--- src/rtl/fft_bfly_ctrl.sv ---
// -----------------------------------------------------------------------------
// fft_bfly_ctrl
//
// Address and control sequencer for an in-place 64-point radix-2 DIT FFT.
// It walks 6 stages of 32 butterflies each. For every butterfly it performs
// one RAM read of both legs, waits BF_LAT cycles for the external butterfly
// datapath, then writes both results back to the same two addresses.
// The loader is expected to have stored the operands in bit-reversed order.
// This block does no reordering of its own.
//
// Parameters
//   BF_LAT      : cycles from Bf_Valid to the butterfly result being valid
//                 on the RAM write data inputs (legal range 1..15).
//
// Ports
//   Clk         : single clock, all state updates on the rising edge.
//   Rst_n       : asynchronous active-low reset.
//   Start       : one-cycle request to run a full pass. Sampled only in IDLE.
//   Busy        : high from the first READ cycle through the last WRITE cycle.
//   Done        : one-cycle pulse in the cycle after the final WRITE.
//   Ram_En      : RAM enable. High only in READ and WRITE cycles.
//   Ram_We_A/B  : RAM write enables for ports A and B. High only in WRITE.
//   Ram_Addr_A  : address of the upper butterfly leg.
//   Ram_Addr_B  : address of the lower butterfly leg (Ram_Addr_A + 2^stage).
//   Bf_Valid    : RAM read data holds valid operands this cycle.
//   Tw_Idx      : twiddle ROM index for the current butterfly.
//   Stage       : current stage, 0..5.
// -----------------------------------------------------------------------------
module fft_bfly_ctrl #(
    parameter int unsigned BF_LAT = 2
) (
    input  logic       Clk,
    input  logic       Rst_n,
    input  logic       Start,
    output logic       Busy,
    output logic       Done,
    output logic       Ram_En,
    output logic       Ram_We_A,
    output logic       Ram_We_B,
    output logic [5:0] Ram_Addr_A,
    output logic [5:0] Ram_Addr_B,
    output logic       Bf_Valid,
    output logic [4:0] Tw_Idx,
    output logic [2:0] Stage
);

    typedef enum logic [2:0] {
        ST_IDLE,
        ST_READ,
        ST_WAIT,
        ST_WRITE,
        ST_DONE
    } state_t;

    // Value of the wait counter in the last WAIT cycle.
    localparam logic [3:0] WAIT_LAST = 4'(BF_LAT - 1);

    state_t     state_q, state_d;
    logic [2:0] stage_q, stage_d;
    logic [4:0] bfly_q, bfly_d;
    logic [3:0] wait_cnt_q, wait_cnt_d;
    logic [5:0] addr_a_q, addr_a_d;
    logic [5:0] addr_b_q, addr_b_d;
    logic [4:0] tw_idx_q, tw_idx_d;
    logic       load_addr;

    // Upper-leg address: insert a zero bit at position s into the butterfly
    // number. This equals (b >> s) * 2 * 2^s + (b & (2^s - 1)).
    function automatic logic [5:0] upper_addr(input logic [2:0] s, input logic [4:0] b);
        logic [5:0] b6;
        logic [5:0] mask;
        b6   = {1'b0, b};
        mask = (6'd1 << s) - 6'd1;
        return ((b6 >> s) << (s + 3'd1)) | (b6 & mask);
    endfunction

    // Twiddle index: the position inside the group, scaled up to the 32-entry
    // ROM. The result is always below 32, so the upper bit can be dropped.
    function automatic logic [4:0] twiddle_idx(input logic [2:0] s, input logic [4:0] b);
        logic [5:0] b6;
        logic [5:0] mask;
        logic [5:0] scaled;
        b6     = {1'b0, b};
        mask   = (6'd1 << s) - 6'd1;
        scaled = (b6 & mask) << (3'd5 - s);
        return scaled[4:0];
    endfunction

    // State, loop counters and address registers.
    // The addresses are loaded once per butterfly, on entry to READ. They then
    // stay stable through WAIT and WRITE, so the write lands on the locations
    // that were just read.
    always_ff @(posedge Clk or negedge Rst_n) begin
        if (!Rst_n) begin
            state_q    <= ST_IDLE;
            stage_q    <= 3'd0;
            bfly_q     <= 5'd0;
            wait_cnt_q <= 4'd0;
            addr_a_q   <= 6'd0;
            addr_b_q   <= 6'd0;
            tw_idx_q   <= 5'd0;
        end else begin
            state_q    <= state_d;
            stage_q    <= stage_d;
            bfly_q     <= bfly_d;
            wait_cnt_q <= wait_cnt_d;
            addr_a_q   <= addr_a_d;
            addr_b_q   <= addr_b_d;
            tw_idx_q   <= tw_idx_d;
        end
    end

    // Next-state logic and Moore output decode.
    // Start is only honoured in IDLE. A request arriving mid-pass or in DONE
    // therefore cannot disturb the sequence.
    always_comb begin
        state_d    = state_q;
        stage_d    = stage_q;
        bfly_d     = bfly_q;
        wait_cnt_d = wait_cnt_q;
        addr_a_d   = addr_a_q;
        addr_b_d   = addr_b_q;
        tw_idx_d   = tw_idx_q;
        load_addr  = 1'b0;

        Busy       = 1'b0;
        Done       = 1'b0;
        Ram_En     = 1'b0;
        Ram_We_A   = 1'b0;
        Ram_We_B   = 1'b0;
        Bf_Valid   = 1'b0;

        case (state_q)
            ST_IDLE: begin
                if (Start) begin
                    state_d   = ST_READ;
                    stage_d   = 3'd0;
                    bfly_d    = 5'd0;
                    load_addr = 1'b1;
                end
            end

            ST_READ: begin
                Busy       = 1'b1;
                Ram_En     = 1'b1;
                wait_cnt_d = 4'd0;
                state_d    = ST_WAIT;
            end

            ST_WAIT: begin
                Busy     = 1'b1;
                // The read data appears one cycle after READ, which is the
                // first WAIT cycle.
                Bf_Valid = (wait_cnt_q == 4'd0);
                if (wait_cnt_q == WAIT_LAST) begin
                    state_d = ST_WRITE;
                end else begin
                    wait_cnt_d = wait_cnt_q + 4'd1;
                end
            end

            ST_WRITE: begin
                Busy     = 1'b1;
                Ram_En   = 1'b1;
                Ram_We_A = 1'b1;
                Ram_We_B = 1'b1;
                if ((stage_q == 3'd5) && (bfly_q == 5'd31)) begin
                    state_d = ST_DONE;
                end else begin
                    // The butterfly counter wraps to 0 as the stage advances.
                    bfly_d    = bfly_q + 5'd1;
                    stage_d   = (bfly_q == 5'd31) ? stage_q + 3'd1 : stage_q;
                    load_addr = 1'b1;
                    state_d   = ST_READ;
                end
            end

            ST_DONE: begin
                Done    = 1'b1;
                state_d = ST_IDLE;
            end

            default: begin
                state_d = ST_IDLE;
            end
        endcase

        // The two legs are always 2^stage apart. Bit 'stage' of the upper
        // address is zero, so setting that bit is the same as adding 2^stage.
        if (load_addr) begin
            addr_a_d = upper_addr(stage_d, bfly_d);
            addr_b_d = upper_addr(stage_d, bfly_d) | (6'd1 << stage_d);
            tw_idx_d = twiddle_idx(stage_d, bfly_d);
        end
    end

    assign Ram_Addr_A = addr_a_q;
    assign Ram_Addr_B = addr_b_q;
    assign Tw_Idx     = tw_idx_q;
    assign Stage      = stage_q;

endmodule
--- config.mk ---
export PLATFORM = ihp-sg13g2
export DESIGN_NAME = fft_bfly_ctrl
export DESIGN_NICKNAME = d
export VERILOG_FILES = /design/src/rtl/fft_bfly_ctrl.sv
export SDC_FILE = /design/constraint.sdc
export NUM_CORES = 1
export LEC_CHECK = 0
export BUFFER_PORTS_ARGS = -buffer_cell sg13g2_buf_2
export CAP_MARGIN = 20
export CORE_MARGIN = 20
export CORE_UTILIZATION = 45
export CTS_BUF_LIST = sg13g2_buf_2
export CTS_CLUSTER_SIZE = 7
export DETAILED_ROUTE_END_ITERATION = 7
export GPL_ROUTABILITY_DRIVEN = 0
export PLACE_DENSITY = 0.66
export RECOVER_POWER = 50
export SYNTH_ARGS = -nofsm -noshare
export SYNTH_HDL_FRONTEND = slang
export SYNTH_SLANG_ARGS = --single-unit
--- constraint.sdc ---
create_clock -name Clk -period 3.9 [get_ports Clk]
set_input_delay 0.585 -clock Clk [delete_from_list [all_inputs] [get_ports Clk]]
set_output_delay 0.585 -clock Clk [all_outputs]
set_load 0.05 [all_outputs]
==> impl_metrics.ini, run 1 <==
[logic_synthesis]
yosysUniqueCellTypes = 32
synth_area_um2 = 3350
syn_inst = 209
yosysSeqAreaShare_pct = 46.8
yosys_warnings = 1
syn-num-nets = 212
syn_area_per_cell_um2 = 16.0
ys_ff_latch = 32

[placed_design]
portBuffers = 28
dpl_cell_area_um2 = 3550
dp_cells = 240
dp_hpwl_um = 4630

[timing]
worst_pin_slew_ns = 0.351
setup_tns_ns = 0
finalMaxSlewViolations = 0
rsz0062_at_grt = no
finalHoldViolCount = 0
max-slew-margin-rel_pct = 86.0
fin_crit_ns = 1.91
clock_skew_ns = 0.00924
hold_slack_ns = 0.289
setup_violations = 0
drv_fanout = 0
period_share_pct = 48.9
fmax_mhz = 524

[die]
nWellTaps = 0
dieHeight_um = 126
start_util_pct = 46.9
num_rows = 22
die_area_um2 = 15900
pin_count = 29
die_width_um = 126
core-area_um2 = 7150

[power_and_ir_drop]
p_total_uw = 691
power_leakage_nw = 236
ir_drop_mv = 1.89
power.density_nw_per_um2 = 192

[cells_and_area]
fillers = 427
layout_commonest_cell = dfrbpq_1
nets = 254
layout-drive-gt1-share_pct = 15.3
syn_to_final_growth_pct = 7.75
most-common-layout-cells = 32 x dfrbpq_1, 29 x buf_2, 27 x o21ai_1
n_antenna_cell = 0
fin_area_um2 = 3610
fin_cells = 249

[clock_tree]
cts_hold_buf = 0
cts_max_level = 3
postCtsSetupBuffers = 0
cts_resized = 0
cts_inserted_buffers = 9
clkLatencyLatePin_ns = 0.24
cts_buffer_depth = 2
root_buffer = buf_2
cts_tree = done
cts_sinks = 32
clkSlewWorstSetupHoldPaths_ns = 0.06

[drt]
wl_per_cell_um = 24.1
via_per_inst = 6.37
num_vias = 1585
drt-total-wl_um = 6000
antenna_left = 0
drtPass1Iterations = 5
first_iter_violations = 103
drc = 0

[worst_setup_path]
endpoint_kind = register
r2r-end = Tw_Idx[3]
cp_num_buf_inv = 2
path_cells = nand3b_1 -> nor3_1 -> mux2_1 -> nand2_2 -> buf_1 -> buf_1 -> mux2_1 -> a221oi_1 -> a21oi_1
crit_slowest_cell = nand3b_1
reg2reg_slack_ns = 1.99
cpPeakStageDelay_ns = 0.34
r2r-start = state_q[2]
worstPathArrival_ns = 2.03
path_max_fanout = 8
worstPathRequired_ns = 4.02
critPathKind = reg2reg
r2r_cells = 9
startpoint_type = register
crit_family = simple AND/OR/NAND/NOR gates

[worst_hold_path]
min_to = Ram_Addr_B[5]
hp-class = reg2reg
min_from = Ram_Addr_B[5]
hold_path_depth = 2

[grt]
grt_pass1_wl_um = 9300
antenna_found_initial = 0
grt_pass1_vias = 1589
grt_max_degree = 9
grt-ovfl-total = 0
grtUsageTotal_pct = 5.35

[outcome]
status = finished clean

[run]
maxCapViolCount = 0
## kinds of logic (layout without fill, tap and decap cells)
family	after synthesis	count (layout)	share of synthesized area [%]
muxes	12	12	6.56
AOI/OAI and AO/OA	59	59	17.8
and+or+nand+nor	73	73	19.9
xor gates and xnor gates	1	1	0.434
DFF	32	32	46.8
buffers and inverters	32	72	8.40
## cell usage after synthesis, drive strengths merged
cell type / n / share of area [%]
a21o: 3 / 1.1
a21oi: 13 / 3.5
a221oi: 6 / 2.6
a22oi: 10 / 3.2
and2: 4 / 1.1
and4: 1 / 0.43
buf: 13 / 5.1
dfrbpq: 32 / 47
inv: 19 / 3.3
mux2: 12 / 6.6
nand2: 18 / 4.1
nand2b: 7 / 1.9
nand3: 3 / 0.81
nand3b: 2 / 0.76
nand4: 1 / 0.33
nor2: 11 / 2.4
nor2b: 8 / 2.4
nor3: 9 / 2.9
nor4: 2 / 0.98
o21ai: 27 / 7.3
or2: 7 / 1.9
xnor2: 1 / 0.43
## registers in the layout (all words and copies together), names as in the netlist
| register | flops |
|---|---|
| bfly_q | 5 |
| wait_cnt_q | 4 |
| Tw_Idx | 5 |
| state_q | 3 |
| Ram_Addr_B | 6 |
| Ram_Addr_A | 6 |
| Stage | 3 |
## report_power, final
part,internal (mW),total [mW],switching (mW)
Sequential,0.465,0.475,0.0108
Combinational,0.0294,0.0978,0.0683
Clock,0.0451,0.118,0.0724
Total,0.539,0.691,0.152
## worst reg2reg max path: stages, from the launching register on
cell and delay (ns):
dfrbpq_1 0.23, nand3b_1 0.34, nor3_1 0.22, mux2_1 0.23
nand2_2 0.07, buf_1 0.15, buf_1 0.16, mux2_1 0.19
a221oi_1 0.13, a21oi_1 0.05
## worst max-delay path by stage
stage                     from        end  slack (ns)  depth (start not counted)
finish              state_q[2]  Tw_Idx[3]        1.99                          9
global route        state_q[2]  Tw_Idx[3]        1.88                          9
CTS                 state_q[2]   Ram_We_B        2.01                          3
detailed placement       Start  Tw_Idx[2]        1.95                          9
global placement         Start  Tw_Idx[2]        1.98                          9
floorplan                Start  Tw_Idx[2]        2.35                          8
## metal layers
| layer | share of wire, % | GRT usage (%) | wire [um] | vias to the layer above |
|---|---|---|---|---|
| Metal4 | 2.6 | 0 | 159 | 2 |
| Metal2 | 51 | 12.6 | 3050 | 718 |
| Metal1 | - | - | - | 828 |
| Metal5 | 0.17 | 0 | 10 | - |
| Metal3 | 46 | 9.21 | 2780 | 37 |
## area by class of cell
class	count	area (um^2)	share of cell area, %
Sequential cell	32	1570	43.5
Multi-Input combinational cell	145	1490	41.3
Timing Repair Buffer	44	356	9.86
Inverter	19	111	3.07
Clock buffer	9	81.6	2.26
## metrics by stage
stage                     utilization [%]  setup WS (ns)
after floorplan                         -           2.35
after global placement               49.6           1.98
after detailed placement             49.6           1.95
after CTS                            50.8           2.01
after global routing                 50.5           1.88
final                                50.5           1.99
Note: power is estimated with default switching activity, not from simulation.
==> inputs of run 2 (changes only) <==
Settings changed: PLACE_DENSITY 0.66 to 0.69.
Clock period 3.9 ns to 1.7 ns, I/O delays scaled along.
==> impl_metrics.ini, run 2 (synthesis results as in run 1) <==
[worst_setup_path]
critPathKind = reg2reg
r2r_cells = 8
path_max_fanout = 8
endpoint_kind = register
reg2reg_slack_ns = 0.1
worstPathRequired_ns = 1.83
worstPathArrival_ns = 1.73
r2r-start = bfly_q[0]
r2r-end = Ram_Addr_B[4]
startpoint_type = register

[placed_design]
dp_cells = 244
dp_hpwl_um = 4830
portBuffers = 28

[cells_and_area]
layout-drive-gt1-share_pct = 16.5
fillers = 428
layout_commonest_cell = dfrbpq_1
nets = 260
syn_to_final_growth_pct = 10.3
n_antenna_cell = 0
final_util_pct = 51.7
fin_cells = 255
most-common-layout-cells = 32 x dfrbpq_1, 29 x buf_2, 28 x buf_1

[worst_hold_path]
min_to = state_q[0]
hold_path_depth = 3
hp-class = in2reg
min_from = Start

[clock_tree]
cts_tree = done
cts_hold_buf = 0
clkSlewWorstSetupHoldPaths_ns = 0.06
cts_buffer_depth = 2
cts_max_level = 3
clkLatencyLatePin_ns = 0.25
root_buffer = buf_2
cts_inserted_buffers = 9
cts_sinks = 32

[grt]
use_metal4_pct = 0
antenna_found_initial = 0
grt-ovfl-total = 0
grt_max_degree = 9
grt_use_metal2_pct = 14.0
busiest_layer = Metal2
grt_pass1_wl_um = 10000
metal3_usage_pct = 9.54
grt_pass1_vias = 1630
grtUsageTotal_pct = 5.75

[die]
core-area_um2 = 7150
start_util_pct = 46.9
num_rows = 22
dieHeight_um = 126
die_width_um = 126
pin_count = 29
nWellTaps = 0
die_area_um2 = 15900

[drt]
first_iter_violations = 91
via_per_inst = 6.33
drc = 0
num_vias = 1613
antenna_left = 0
drtPass1Iterations = 4
drt-total-wl_um = 6360
wl_per_cell_um = 24.9

[run]
maxCapViolCount = 0

[timing]
finalHoldViolCount = 0
setup_violations = 0
clock_skew_ns = 0.00924
rsz0062_at_grt = no
fmax_mhz = 624
drv_fanout = 0
period_share_pct = 94.2
hold_slack_ns = 0.284
worst_pin_slew_ns = 0.291
setup_tns_ns = 0
finalMaxSlewViolations = 0
fin_crit_ns = 1.60
max-slew-margin-rel_pct = 88.4

[power_and_ir_drop]
p_total_mw = 1.59
power_leakage_nw = 231
power.density_nw_per_um2 = 431
ir_drop_mv = 2.98

[outcome]
status = finished clean
==> run 2: cell type report <==
type | count | area [um^2] | share of cell area (%)
Timing Repair Buffer | 50 | 423 | 11.4
Clock buffer | 9 | 81.6 | 2.21
Inverter | 19 | 111 | 3.00
Multi-Input combinational cell | 145 | 1510 | 40.9
Sequential cell | 32 | 1570 | 42.5
==> run 2: what timing repair did <==
item,in CTS,in global routing
setup buffers,0,2
endpoints found under the setup margin,0,5
gates resized for setup,0,2
==> run 2: metal layers <==
layer / wire length [um] / vias to the layer above
Metal1: - / 837
Metal4: 110 / 0
Metal3: 3020 / 30
Metal5: 0 / -
Metal2: 3230 / 746
==> run 2: per-stage QoR <==
step / setup WS, ns / cell area (um^2)
floorplan: 0.310 / 3350
global placement: 0.177 / 3600
detailed placement: 0.132 / 3600
CTS: 0.116 / 3680
global route: 0.00101 / 3690
finish: 0.0981 / 3690
==> run 2: power breakdown <==
| part | total [mW] | internal [mW] | switching (mW) |
|---|---|---|---|
| Clock | 0.271 | 0.104 | 0.167 |
| Combinational | 0.230 | 0.0717 | 0.159 |
| Sequential | 1.09 | 1.07 | 0.0260 |
| Total | 1.59 | 1.24 | 0.352 |
==> run 2: critical path, stage by stage, from the launching register on <==
cell,delay [ns]
dfrbpq_1,0.25
nand2_1,0.23
nor3_2,0.16
mux2_1,0.21
nand2_2,0.11
buf_1,0.12
a21oi_1,0.11
a221oi_1,0.17
a21o_1,0.11
==> run 2: worst max-delay path by stage <==
stage | to | from | cells after the start | slack, ns
global route | Ram_Addr_B[4] | bfly_q[0] | 8 | 0.001
detailed placement | Ram_Addr_B[4] | bfly_q[0] | 7 | 0.13
CTS | Ram_Addr_B[4] | state_q[2] | 8 | 0.12
floorplan | Tw_Idx[2] | state_q[1] | 10 | 0.31
global placement | Ram_Addr_B[2] | bfly_q[3] | 7 | 0.18
finish | Ram_Addr_B[4] | bfly_q[0] | 8 | 0.1
==> inputs of run 3 (changes only) <==
Settings changed: ABC_AREA set to 1.
==> impl_metrics.ini, run 3 <==
[grt]
grt_pass1_wl_um = 11300
grtUsageTotal_pct = 6.32
grt-ovfl-total = 0
antenna_found_initial = 0
grt_pass1_vias = 1866
grt_max_degree = 9

[worst_setup_path]
worstPathRequired_ns = 1.81
critPathKind = reg2reg
path_common_cell = nand3_1
path_cells = nand2_2 -> nor3_2 -> nand4_1 -> buf_1 -> nand3_1 -> nand2_1 -> nor2_1 -> nand3_1 -> nand4_1 -> nand3_1 -> nand2_1 -> nor2b_1 -> nor2b_1
endpoint_kind = register
cpPeakStageDelay_ns = 0.20
crit_family = simple AND/OR/NAND/NOR gates
crit_slowest_cell = dfrbpq_2
startpoint_type = register
cp_num_buf_inv = 1
path_depth = 13
worstPathArrival_ns = 1.78
path_max_fanout = 5
r2r_cells = 13

[logic_synthesis]
synth-simple-area-share_pct = 32.0
syn_area_per_cell_um2 = 13.4
ys.flop_type = dfrbpq_1
synth_area_leaders = dfrbpq_1 46%, nand2_1 10%, inv_1 6.7%
synth_comb_area_leader = simple AND/OR/NAND/NOR gates
synth_area_um2 = 3410
yosys_warnings = 1
synth_compound_area_share_pct = 12.3
yosysSeqAreaShare_pct = 46.0
synth_common_cells = 47 x nand2_1, 42 x inv_1, 32 x dfrbpq_1
synth_mux_area_share_pct = 0
synth_top_area_cell = dfrbpq_1
ys_ff_latch = 32
yosysUniqueCellTypes = 24
syn_inst = 255
synth_xor_area_share_pct = 0.426
synth_top_area_share_pct = 46.0
yosysMostFrequentCell = nand2_1
syn-num-nets = 258

[cells_and_area]
fillers = 436
syn_to_final_growth_pct = 24.1
layout-drive-gt1-share_pct = 22.9
final_util_pct = 58.9
most-common-layout-cells = 56 x buf_1, 41 x inv_1, 39 x nand2_1
layout_commonest_cell = buf_1
n_antenna_cell = 0
nets = 350

[drt]
metal2Wirelength_um = 3880
via_per_inst = 5.74
drtPass1Iterations = 4
num_vias = 1982
antenna_left = 0
wl_metal4_um = 465
wl_metal3_um = 3030
drt-total-wl_um = 7400
drc = 0
wl_per_cell_um = 21.4
first_iter_violations = 129

[timing]
setup_ws_ns = 0.0250
max-slew-margin-rel_pct = 90.0
period_share_pct = 98.5
fin_crit_ns = 1.67
worst_pin_slew_ns = 0.252
setup_violations = 0
drv_fanout = 0
finalMaxSlewViolations = 0
hold_slack_ns = 0.208
clock_skew_ns = 0.00755
rsz0062_at_grt = yes
fmax_mhz = 597
finalHoldViolCount = 0

[placed_design]
dp_hpwl_um = 5510
portBuffers = 28
preCtsSetupSlack_ns = 0.00383

[die]
die_area_um2 = 16100
start_util_pct = 47.4
pin_count = 29
dieHeight_um = 127
core-area_um2 = 7190
die_width_um = 127
nWellTaps = 0
num_rows = 22

[clock_tree]
cts_inserted_buffers = 9
cts_max_level = 3
cts_sinks = 32
cts_tree = done
cts_buffer_depth = 2
clkSlewWorstSetupHoldPaths_ns = 0.05
root_buffer = buf_2
clkLatencyLatePin_ns = 0.23
cts_hold_buf = 0

[power_and_ir_drop]
ir_drop_mv = 3.10
p_total_mw = 1.24
power_leakage_nw = 200
power.density_nw_per_um2 = 293

[worst_hold_path]
hold_path_depth = 3
hp-class = in2reg

[run]
maxCapViolCount = 0

[outcome]
status = finished clean
==> run 3: changes by cell type after synthesis, sizes merged, moves of 4 or more <==
| cell | delta |
|---|---|
| and2 | -4 |
| buf | -9 |
| inv | +27 |
| mux2 | -12 |
| nand2 | +33 |
| nand3 | +15 |
| nor2 | +24 |
| o21ai | -12 |
| or2 | -7 |
==> run 3: area by class of cell <==
type                            count  area, um^2  share of cell area, %
Inverter                           46         278                   6.56
Clock buffer                        9        81.6                   1.93
Timing Repair Buffer               85         704                   16.6
Sequential cell                    32        1580                   37.3
Multi-Input combinational cell    173        1590                   37.5
==> run 3: final timing paths <==
path,start,endpoint,slack [ns]
max,bfly_q[0],Ram_Addr_B[5],0.03
min in group asynchronous,Rst_n,Ram_Addr_B[5],0.31
min,Start,state_q[0],0.21
max in group asynchronous,Rst_n,Stage[0],0.94
max reg2reg,bfly_q[0],Ram_Addr_B[5],0.03
min reg2reg,Tw_Idx[3],Tw_Idx[3],0.30
==> run 3: kinds of logic after synthesis <==
family,count (synthesis)
simple gates,130
buf+inv,50
compound gates,42
flops,32
xor+xnor,1
==> run 3: per-layer routing <==
| layer | track usage [%] | vias to the layer above | share of wire (%) |
|---|---|---|---|
| Metal1 | - | 1025 | - |
| Metal2 | 16.7 | 882 | 52 |
| Metal3 | 9.47 | 73 | 41 |
| Metal4 | 0 | 2 | 6.3 |
| Metal5 | 0 | - | 0.36 |
==> run 3: power by group <==
group / internal, mW / switching, mW
clock network: 0.103 / 0.158
registers: 0.963 / 0
logic: 0.00274 / 0.0106
==> run 3: per-stage QoR <==
step                instances  setup TNS [ns]  instance area (um^2)
floorplan                 255          -0.361                  3410
global placement          308               0                  3840
detailed placement        308               0                  3840
CTS                       317               0                  3920
global route              345          -0.844                  4230
finish                    345               0                  4230
==> run 3: what timing repair did <==
item / 4_1_cts / 5_1_grt
gates resized for setup: 1 / 32
pin swaps: 0 / 25
endpoints found under the setup margin: 2 / 14
setup buffers: 0 / 28
==> run 3: worst reg2reg max path, stage delays in order, from the launching register on <==
cell and delay [ns]:
dfrbpq_2 0.20, nand2_2 0.07, nor3_2 0.15, nand4_1 0.20, buf_1 0.12, nand3_1 0.06, nand2_1 0.10, nor2_1 0.11
nand3_1 0.16, nand4_1 0.11, nand3_1 0.12, nand2_1 0.06, nor2b_1 0.04, nor2b_1 0.05
